<file path="config.mk">
export PLATFORM = asap7
export DESIGN_NAME = if_stage
export DESIGN_NICKNAME = d
export VERILOG_FILES = /design/src/rtl/if_stage_pkg.sv /design/src/rtl/if_hold_buf.sv /design/src/rtl/if_stage.sv
export SDC_FILE = /design/constraint.sdc
export NUM_CORES = 1
export LEC_CHECK = 0
export ABC_AREA = 0
export ABC_CLOCK_PERIOD_IN_PS = 220
export BUFFER_PORTS_ARGS = -buffer_cell BUFx2_ASAP7_75t_R
export CAP_MARGIN = 20
export CORE_MARGIN = 1.2
export CORE_UTILIZATION = 36
export CORNER = BC
export CTS_CLUSTER_SIZE = 20
export DETAILED_ROUTE_END_ITERATION = 6
export GPL_TIMING_DRIVEN = 0
export HOLD_SLACK_MARGIN = 15.0
export MAX_ROUTING_LAYER = M5
export PLACE_DENSITY_LB_ADDON = 0.15
export SLEW_MARGIN = 20
export SYNTH_ARGS = -nofsm -noshare
export SYNTH_HDL_FRONTEND = slang
export SYNTH_SLANG_ARGS = --single-unit
</file>
<file path="constraint.sdc">
# times in ps, capacitances in fF
create_clock -name clk_50MHz -period 220 [get_ports clk_50MHz]
set_input_delay 44 -clock clk_50MHz [delete_from_list [all_inputs] [get_ports clk_50MHz]]
set_output_delay 44 -clock clk_50MHz [all_outputs]
set_load 0.5 [all_outputs]
</file>
<file path="src/rtl/if_stage_pkg.sv">
// Shared constants for the instruction-fetch stage: bus widths, reset/bubble encodings,
// pause polarity and the IF state encodings.
package if_stage_pkg;

  localparam int INST_W = 16;
  localparam int PC_W   = 16;

  localparam logic PAUSE_ENABLE = 1'b1;

  localparam logic [PC_W-1:0]   PC_RESET_DEF = 16'h0000;
  localparam logic [INST_W-1:0] NOP_INST_DEF = 16'h0800;

  localparam int IF_STATE_W = 2;
  localparam logic [IF_STATE_W-1:0] IF_IDLE  = 2'd0;
  localparam logic [IF_STATE_W-1:0] IF_FETCH = 2'd1;
  localparam logic [IF_STATE_W-1:0] IF_HOLD  = 2'd2;

  function automatic logic [15:0] sat_inc16(input logic [15:0] v);
    return (v == 16'hFFFF) ? v : v + 16'd1;
  endfunction

endpackage

</file>
<file path="src/rtl/if_hold_buf.sv">
// One-entry instruction/PC buffer that parks a fetch accepted while IF/ID is paused.
// Clear wins over load so a jump in the same cycle always discards the entry.
module if_hold_buf
  import if_stage_pkg::*;
(
  input  logic              clk,
  input  logic              rst,
  input  logic              load_i,
  input  logic              clr_i,
  input  logic [INST_W-1:0] inst_i,
  input  logic [PC_W-1:0]   pc_i,
  output logic [INST_W-1:0] inst_o,
  output logic [PC_W-1:0]   pc_o,
  output logic              valid_o
);

  logic [INST_W-1:0] inst_q, inst_d;
  logic [PC_W-1:0]   pc_q, pc_d;
  logic              valid_q, valid_d;

  always_comb begin
    inst_d  = inst_q;
    pc_d    = pc_q;
    valid_d = valid_q;
    if (clr_i) begin
      valid_d = 1'b0;
    end else if (load_i) begin
      inst_d  = inst_i;
      pc_d    = pc_i;
      valid_d = 1'b1;
    end
  end

  always_ff @(posedge clk) begin
    if (!rst) begin
      inst_q  <= '0;
      pc_q    <= '0;
      valid_q <= 1'b0;
    end else begin
      inst_q  <= inst_d;
      pc_q    <= pc_d;
      valid_q <= valid_d;
    end
  end

  assign inst_o  = inst_q;
  assign pc_o    = pc_q;
  assign valid_o = valid_q;

endmodule

</file>
<file path="src/rtl/if_stage.sv">
// Instruction fetch stage with IF/ID register, pause hold buffer and jump redirect.
// Optional fetch/stall counters are enabled by defining IF_STALL_CNT_EN.
module if_stage
  import if_stage_pkg::*;
#(
  parameter logic [PC_W-1:0]   PC_RESET = PC_RESET_DEF,
  parameter logic [INST_W-1:0] NOP_INST = NOP_INST_DEF
)(
  input  logic              clk_50MHz,
  input  logic              rst,
  input  logic              if_PAUSE,
  input  logic              jump_en,
  input  logic [PC_W-1:0]   jump_addr,
  input  logic              mem_busy,
  output logic              imem_req,
  output logic [PC_W-1:0]   imem_addr,
  input  logic [INST_W-1:0] imem_data,
  input  logic              imem_ready,
  output logic [INST_W-1:0] id_inst,
  output logic [PC_W-1:0]   id_PC,
  output logic              id_valid
`ifdef IF_STALL_CNT_EN
  ,
  output logic [15:0]       fetch_cnt,
  output logic [15:0]       stall_cnt
`endif
);

  logic [IF_STATE_W-1:0] state_q, state_d;
  logic [PC_W-1:0]       pc_q, pc_d;
  logic [INST_W-1:0]     id_inst_q, id_inst_d;
  logic [PC_W-1:0]       id_pc_q, id_pc_d;
  logic                  id_valid_q, id_valid_d;

  logic                  paused;
  logic                  accept;
  logic [PC_W-1:0]       pc_inc;
  logic                  buf_load, buf_clr, buf_valid;
  logic [INST_W-1:0]     buf_inst;
  logic [PC_W-1:0]       buf_pc;

  assign paused    = (if_PAUSE == PAUSE_ENABLE);
  assign pc_inc    = pc_q + 16'd1;
  // Request is masked by reset and jump so an abandoned or squashed fetch never lands.
  assign imem_req  = rst && (state_q == IF_FETCH) && !mem_busy && !jump_en;
  assign imem_addr = pc_q;
  assign accept    = imem_req && imem_ready;

  if_hold_buf u_hold_buf (
    .clk     (clk_50MHz),
    .rst     (rst),
    .load_i  (buf_load),
    .clr_i   (buf_clr),
    .inst_i  (imem_data),
    .pc_i    (pc_inc),
    .inst_o  (buf_inst),
    .pc_o    (buf_pc),
    .valid_o (buf_valid)
  );

  always_comb begin
    state_d    = state_q;
    pc_d       = pc_q;
    id_inst_d  = id_inst_q;
    id_pc_d    = id_pc_q;
    id_valid_d = id_valid_q;
    buf_load   = 1'b0;
    buf_clr    = 1'b0;
    if (jump_en) begin
      pc_d       = jump_addr;
      id_inst_d  = NOP_INST;
      id_valid_d = 1'b0;
      buf_clr    = 1'b1;
      state_d    = IF_FETCH;
    end else begin
      case (state_q)
        IF_IDLE: state_d = IF_FETCH;
        IF_FETCH: begin
          if (accept) begin
            pc_d = pc_inc;
            if (paused) begin
              buf_load = 1'b1;
              state_d  = IF_HOLD;
            end else begin
              id_inst_d  = imem_data;
              id_pc_d    = pc_inc;
              id_valid_d = 1'b1;
            end
          end else if (!paused) begin
            id_inst_d  = NOP_INST;
            id_valid_d = 1'b0;
          end
        end
        IF_HOLD: begin
          if (!paused && buf_valid) begin
            id_inst_d  = buf_inst;
            id_pc_d    = buf_pc;
            id_valid_d = 1'b1;
            buf_clr    = 1'b1;
            state_d    = IF_FETCH;
          end
        end
        default: state_d = IF_IDLE;
      endcase
    end
  end

  always_ff @(posedge clk_50MHz) begin
    if (!rst) begin
      state_q    <= IF_IDLE;
      pc_q       <= PC_RESET;
      id_inst_q  <= NOP_INST;
      id_pc_q    <= 16'h0000;
      id_valid_q <= 1'b0;
    end else begin
      state_q    <= state_d;
      pc_q       <= pc_d;
      id_inst_q  <= id_inst_d;
      id_pc_q    <= id_pc_d;
      id_valid_q <= id_valid_d;
    end
  end

  assign id_inst  = id_inst_q;
  assign id_PC    = id_pc_q;
  assign id_valid = id_valid_q;

`ifdef IF_STALL_CNT_EN
  logic [15:0] fetch_cnt_q, fetch_cnt_d;
  logic [15:0] stall_cnt_q, stall_cnt_d;
  logic        stall_cycle;

  assign stall_cycle = ((state_q == IF_FETCH) && !accept) || (state_q == IF_HOLD);

  always_comb begin
    fetch_cnt_d = accept ? sat_inc16(fetch_cnt_q) : fetch_cnt_q;
    stall_cnt_d = stall_cycle ? sat_inc16(stall_cnt_q) : stall_cnt_q;
  end

  always_ff @(posedge clk_50MHz) begin
    if (!rst) begin
      fetch_cnt_q <= 16'h0000;
      stall_cnt_q <= 16'h0000;
    end else begin
      fetch_cnt_q <= fetch_cnt_d;
      stall_cnt_q <= stall_cnt_d;
    end
  end

  assign fetch_cnt = fetch_cnt_q;
  assign stall_cnt = stall_cnt_q;
`endif

endmodule

</file>
==> metrics, run 1 <==
result of the run=complete, no violations; Avg WL per Cell=2.25 um; fin. max-slew vios=0; DRT antenna net count=0; DRC violations left=0; leading area contributor after synthesis=DFFHQNx1; Net Count, Synth=about 530; layout cell share with drive strength beyond 1=a little under half; final net count=between 600 and 700; Layout Cell Area excl Fill=around 74 um^2; vias per cell=about 7.0; Net Sw Power=0.295 mW; Vias=4,817; CP max-delay cell=OR4x2; Peak supply drop=a little under 4 mV; Flop pwr share=about half; max_slew headroom=between 80 and 90%; post-synthesis cell area=62.3 um^2; Reg clk slew, reported paths=between 15 and 20 ps; largest net degree at the start of global routing=14; power share of the clock group=35.2%; Root Buffer=BUFx4; Die X=between 15 and 20 um; dominant cells by area after synthesis=DFFHQNx1, OA211x2, INVx1; Die Height=approximately 16 um; fin crit share=97.0%; htree depth=3; Syn Inst Count=approximately 500; min-delay worst type=input port to register; Setup crit start kind=register; Yosys cell types=33; Ant. Diodes=0; I/O Pins=between 80 and 90; final worst-path setup slack=roughly 6.6 ps; TritonCTS clock tree=done; I/O Buffers=86; Synth Register Bits=84; Slew @ Worst Pin=47.4 ps; drt total wl=1560 um; Fin. Hold Viols=0; GRT Total Usage=between 10 and 15%; Post-DP Area=a little over 70 um^2; worst-skew pair later-pin latency=slightly below 50 ps; worst hold slack=between 15 and 20 ps; Crit Path Max Fanout=10; Layout area overhead=19.0%; die area=about 240 um^2; vias in the first global route=4,602; Comb power frac=around 14%; DP Worst Slack=-12.1 ps; syn avg cell area=approximately 0.13 um^2; Warnings, synthesis=1; Final min period=213 ps; Clock Sinks=84; FP Rows=48; first-pass GRT wire length=2390 um; Yosys top cell area share=39.3%; Starting Density=a little under two fifths; Pleak=47.8 nW; max incr delay on CP=roughly 40 ps; max cap viols=0; CP Class=register to register; Detail Placement HPWL=approximately 1200 um; Sw Ratio=between 20% and 30%; clk_skew=~3.8 ps; number of CTS-inserted buffers=9; worst-path cell chain=BUFx6f, OR4x1, OR4x2, BUFx6f, OA31x2, OA31x2, AOI211x1; Post-Layout Cell Count=between 600 and 700; Post-CTS Hold Buffers=0; total grt overflow=0; WP data arrival=roughly 250 ps; P per Cell Area=16,100 nW/um^2; Max Buffers Root-to-Sink=2; CORE AREA=approximately 170 um^2; drt initial violations=~100; Seq/Total Area, Yosys=~39%; Critical Path RT=about 260 ps; routability cong.=0.624; Cell Int Power=roughly 0.9 mW; RSZ-0062 raised after global routing=false; DRT Pass-1 Iters=4; Placed Cells=670; Max Freq=roughly 4700 MHz; Critical Path Sink Type=register; final setup violation count=0
==> cell type report <==
class                           instances  area (um^2)
Buffer                                 37         3.27
Multi-Input combinational cell        289         31.2
Tap cell                               96         2.80
Fill cell                             904         95.2
Clock buffer                           14         1.85
Sequential cell                        84         24.5
Clock inverter                          2        0.146
Timing Repair Buffer                   94         6.97
Inverter                               77         3.43
==> worst max-delay path, delay by kind of cell, from the launching register on <==
kind            cells  cell delay (ps)
buf+inv             2               38
compound gates      3               48
simple gates        2               72
flops               1               40
==> Yosys cell counts <==
master	number
AO22x1	12
AOI21x1	4
OR5x1	1
AOI22x1	1
NOR2x1	18
BUFx3	8
AO32x1	9
OA21x2	27
AOI211x1	4
INVx1	75
DFFHQNx1	84
NOR3x1	1
INVx3	1
XNOR2x2	8
OAI21x1	7
BUFx2	25
OR4x1	9
NAND2x1	17
OA31x2	4
INVx2	1
OR3x1	15
BUFx4f	1
OA22x2	1
AND4x1	2
AO221x1	16
OA211x2	52
OR2x2	19
OR4x2	1
AO21x1	17
AND3x1	20
BUFx6f	4
AOI221x1	1
AND2x2	23
==> per-layer routing <==
layer  vias to the layer above  routed length [um]  track usage (%)
M2                        2619                 675             18.7
M5                           0                  52             2.58
M1                        1904                   -                -
M4                          45                 112             1.95
M3                         249                 720             15.0
M7                           -                   0                -
M6                           0                   0                -
==> through the flow <==
stage                     power (mW)  util (%)  setup TNS [ps]
after detailed placement       0.791      42.2            -270
after floorplan                0.740         -               0
final                           1.19      43.8               0
after CTS                       1.20      43.6               0
after global placement         0.791      42.2            -241
after global routing            1.22      43.8               0
==> flip-flops by register name (all words and copies together), names as in the netlist <==
signal	count
id_PC	16
id_inst	16
id_valid	1
imem_addr	16
state_q	2
u_hold_buf.inst_o	16
u_hold_buf.pc_o	16
u_hold_buf.valid_o	1
==> worst paths after layout <==
kind / startpoint / end / cells past startpoint / slack (ps)
hold reg to reg: u_hold_buf.pc_o[12] / u_hold_buf.pc_o[12] / 2 / 49
setup reg to reg: imem_addr[0] / id_PC[14] / 7 / 7
hold / removal: imem_data[11] / u_hold_buf.inst_o[11] / 2 / 19
setup / recovery: imem_addr[0] / id_PC[14] / 7 / 7
==> kinds of logic (layout without fill, tap and decap cells) <==
family | after synthesis | after routing | share of synthesized area (%)
buffers and inverters | 115 | 224 | 10.6
AND/OR/NAND/NOR | 126 | 126 | 18.1
flip-flops | 84 | 84 | 39.3
XOR/XNOR | 8 | 8 | 2.06
AO/OA/AOI/OAI | 155 | 155 | 29.9
==> power groups by stage <==
stage               registers [mW]  logic, mW  clock network, mW
global placement             0.628      0.162                  0
CTS                          0.606      0.166              0.425
detailed placement           0.628      0.163                  0
floorplan                    0.627      0.113                  0
global route                 0.607      0.174              0.441
finish                       0.606      0.166              0.420
==> layout by cell type (no fill, tap or decap), types with 2 or more instances in the layout <==
| cell | instances |
|---|---|
| AOI21x1 | 4 |
| OA31x2 | 4 |
| OR4x1 | 9 |
| AOI211x1 | 4 |
| INVx1 | 75 |
| OA211x2 | 52 |
| OAI21x1 | 7 |
| AND4x1 | 2 |
| INVx3 | 4 |
| NOR2x1 | 18 |
| BUFx4 | 9 |
| AND2x2 | 23 |
| OR2x2 | 19 |
| BUFx3 | 14 |
| AND3x1 | 20 |
| AO32x1 | 9 |
| AO21x1 | 17 |
| OR3x1 | 15 |
| AO22x1 | 12 |
| OA21x2 | 27 |
| BUFx6f | 6 |
| BUFx4f | 2 |
| DFFHQNx1 | 83 |
| BUFx2 | 112 |
| NAND2x1 | 17 |
| AO221x1 | 16 |
| XNOR2x2 | 8 |
==> repair_timing <==
action,CTS,global route
setup endpoints to repair,1,6
setup buffers,3,5
pin swaps,0,1
gates resized for setup,3,2
(Power assumes the default switching activity.)
==> run 2, diff against run 1 <==
REMOVE_ABC_BUFFERS = 1   (was default)
==> run 2 against run 1 <==
  * Non-clock buffer count is 33 lower
  * Critical endpoint is now id_PC[12]
  * Setup slack got worse by 1.6 ps
  * Register-to-register slack lost 2 ps
  * Largest cell class unchanged
  * Worst hold slack gained 0.11 ps
  * Largest power group unchanged
  * Fmax shrank 0.76%
  * Critical path type unchanged
==> metrics, run 2 (synthesis results as in run 1) <==
result of the run=complete, no violations; Ant. Diodes=0; largest net degree at the start of global routing=67; most frequent cells in the layout=BUFx2, DFFHQNx1, INVx1; fin. max-slew vios=0; Critical Path RT=about 260 ps; DRT Pass-1 Iters=4; final setup violation count=0; Final min period=approximately 220 ps; TritonCTS clock tree=done; overall power=1.12 mW; routability cong.=0.574; drt total wl=about 1500 um; CP Class=register to register; DRT antenna net count=0; I/O Buffers=87; Vias=~4,700; Die Height=~16 um; Layout area overhead=14.3%; Die X=~16 um; vias in the first global route=approximately 4,200; min-delay worst type=input port to register; Clock Sinks=84; max_slew headroom=a little over two thirds; Avg WL per Cell=2.22 um; GRT Total Usage=a little under a tenth; CORE AREA=~170 um^2; layout cell share with drive strength beyond 1=roughly 46%; htree depth=3; WP data arrival=approximately 250 ps; RSZ-0062 raised after global routing=false; P per Cell Area=approximately 16,000 nW/um^2; first-pass GRT wire length=2240 um; die area=approximately 240 um^2; Cell Int Power=~0.8 mW; Detail Placement HPWL=about 950 um; Flop pwr share=between 50% and 60%; Sw Ratio=a little over a quarter; Crit Path Max Fanout=11; vias per cell=around 7.1; max cap viols=0; Final Core Density=between 40% and 50%; Reg clk slew, reported paths=between 20 and 25 ps; total grt overflow=0; Root Buffer=BUFx4; power share of the clock group=about a third; Critical Path Sink Type=register; worst-skew pair later-pin latency=about 48 ps; number of CTS-inserted buffers=9; DRC violations left=0; Net Sw Power=0.304 mW; Starting Density=a little under two fifths; I/O Pins=88; Setup crit start kind=register; drt initial violations=204; final net count=between 500 and 600; Max Freq=~4700 MHz; clk_skew=roughly 2.8 ps; Peak supply drop=~3.6 mV; most common cell after layout, fill and taps aside=BUFx2; Fin. Hold Viols=0; Slew @ Worst Pin=roughly 94 ps; Pleak=about 45 nW; FP Rows=48; Comb power frac=around 14%; fin crit share=97.7%; Max Buffers Root-to-Sink=2
## run 2: changes by cell type in the layout (fill, tap and decap cells not counted), sizes merged
| cell | delta |
|---|---|
| INV | +3 |
| BUF | -37 |
| OR3 | +1 |
## run 2: path summary, 6_finish.rpt
check / to / startpoint / slack (ps) / depth (start not counted)
max reg2reg: id_PC[12] / imem_addr[0] / 5 / 5
min: imem_addr[14] / jump_addr[14] / 19 / 3
min reg2reg: id_inst[11] / id_inst[11] / 48 / 2
max: id_PC[12] / imem_addr[0] / 5 / 5
## run 2: stage by stage
step | setup WS, ps | setup TNS, ps | hold WS [ps] | cell area [um^2] | std cells
3_5_place_dp | -173 | -8588 | 48.0 | 68.4 | 634
3_3_place_gp | -171 | -8512 | 47.5 | 68.3 | 633
6_report | 4.97 | 0 | 18.6 | 71.2 | 660
5_1_grt | 0.211 | 0 | 15.4 | 71.2 | 660
2_1_floorplan | -27.4 | -687 | 44.2 | 59.1 | 450
4_1_cts | 1.54 | 0 | 17.2 | 70.8 | 656
## run 2: power by group through the flow
stage / combinational [mW] / sequential [mW] / clock, mW
5_1_grt: 0.163 / 0.609 / 0.384
3_3_place_gp: 0.149 / 0.631 / 0
3_5_place_dp: 0.151 / 0.631 / 0
4_1_cts: 0.154 / 0.608 / 0.365
6_report: 0.155 / 0.608 / 0.359
2_1_floorplan: 0.0949 / 0.629 / 0
## run 2: per-layer routing
layer  share of wire (%)  routed length, um  GRT usage, %
M4                   7.4                109          1.88
M2                    44                647          17.7
M3                    44                646          13.3
M7                     0                  0             -
M5                   4.2                 61          2.78
M6                     0                  0             -
## run 2: cell type report
class                           count  area (um^2)
Inverter                           77         3.44
Clock buffer                       10         1.15
Sequential cell                    84         24.6
Tap cell                           96         2.80
Timing Repair Buffer               98         7.39
Fill cell                         907         98.1
Multi-Input combinational cell    290         31.5
Clock inverter                      5        0.437
## run 2: timing repair
action	in CTS	in global routing
setup endpoints to repair	80	8
gates resized for setup	12	3
pin swaps	2	0
setup buffers	5	4
hold buffers	1	0
hold endpoints to repair	1	0
cloned	1	0
## run 2: critical path: stages, from the launching register on
cell,delay [ps]
DFFHQNx2,56
OR4x1,37
OR4x2,50
OA31x2,27
OA22x2,20
AOI211x1,10
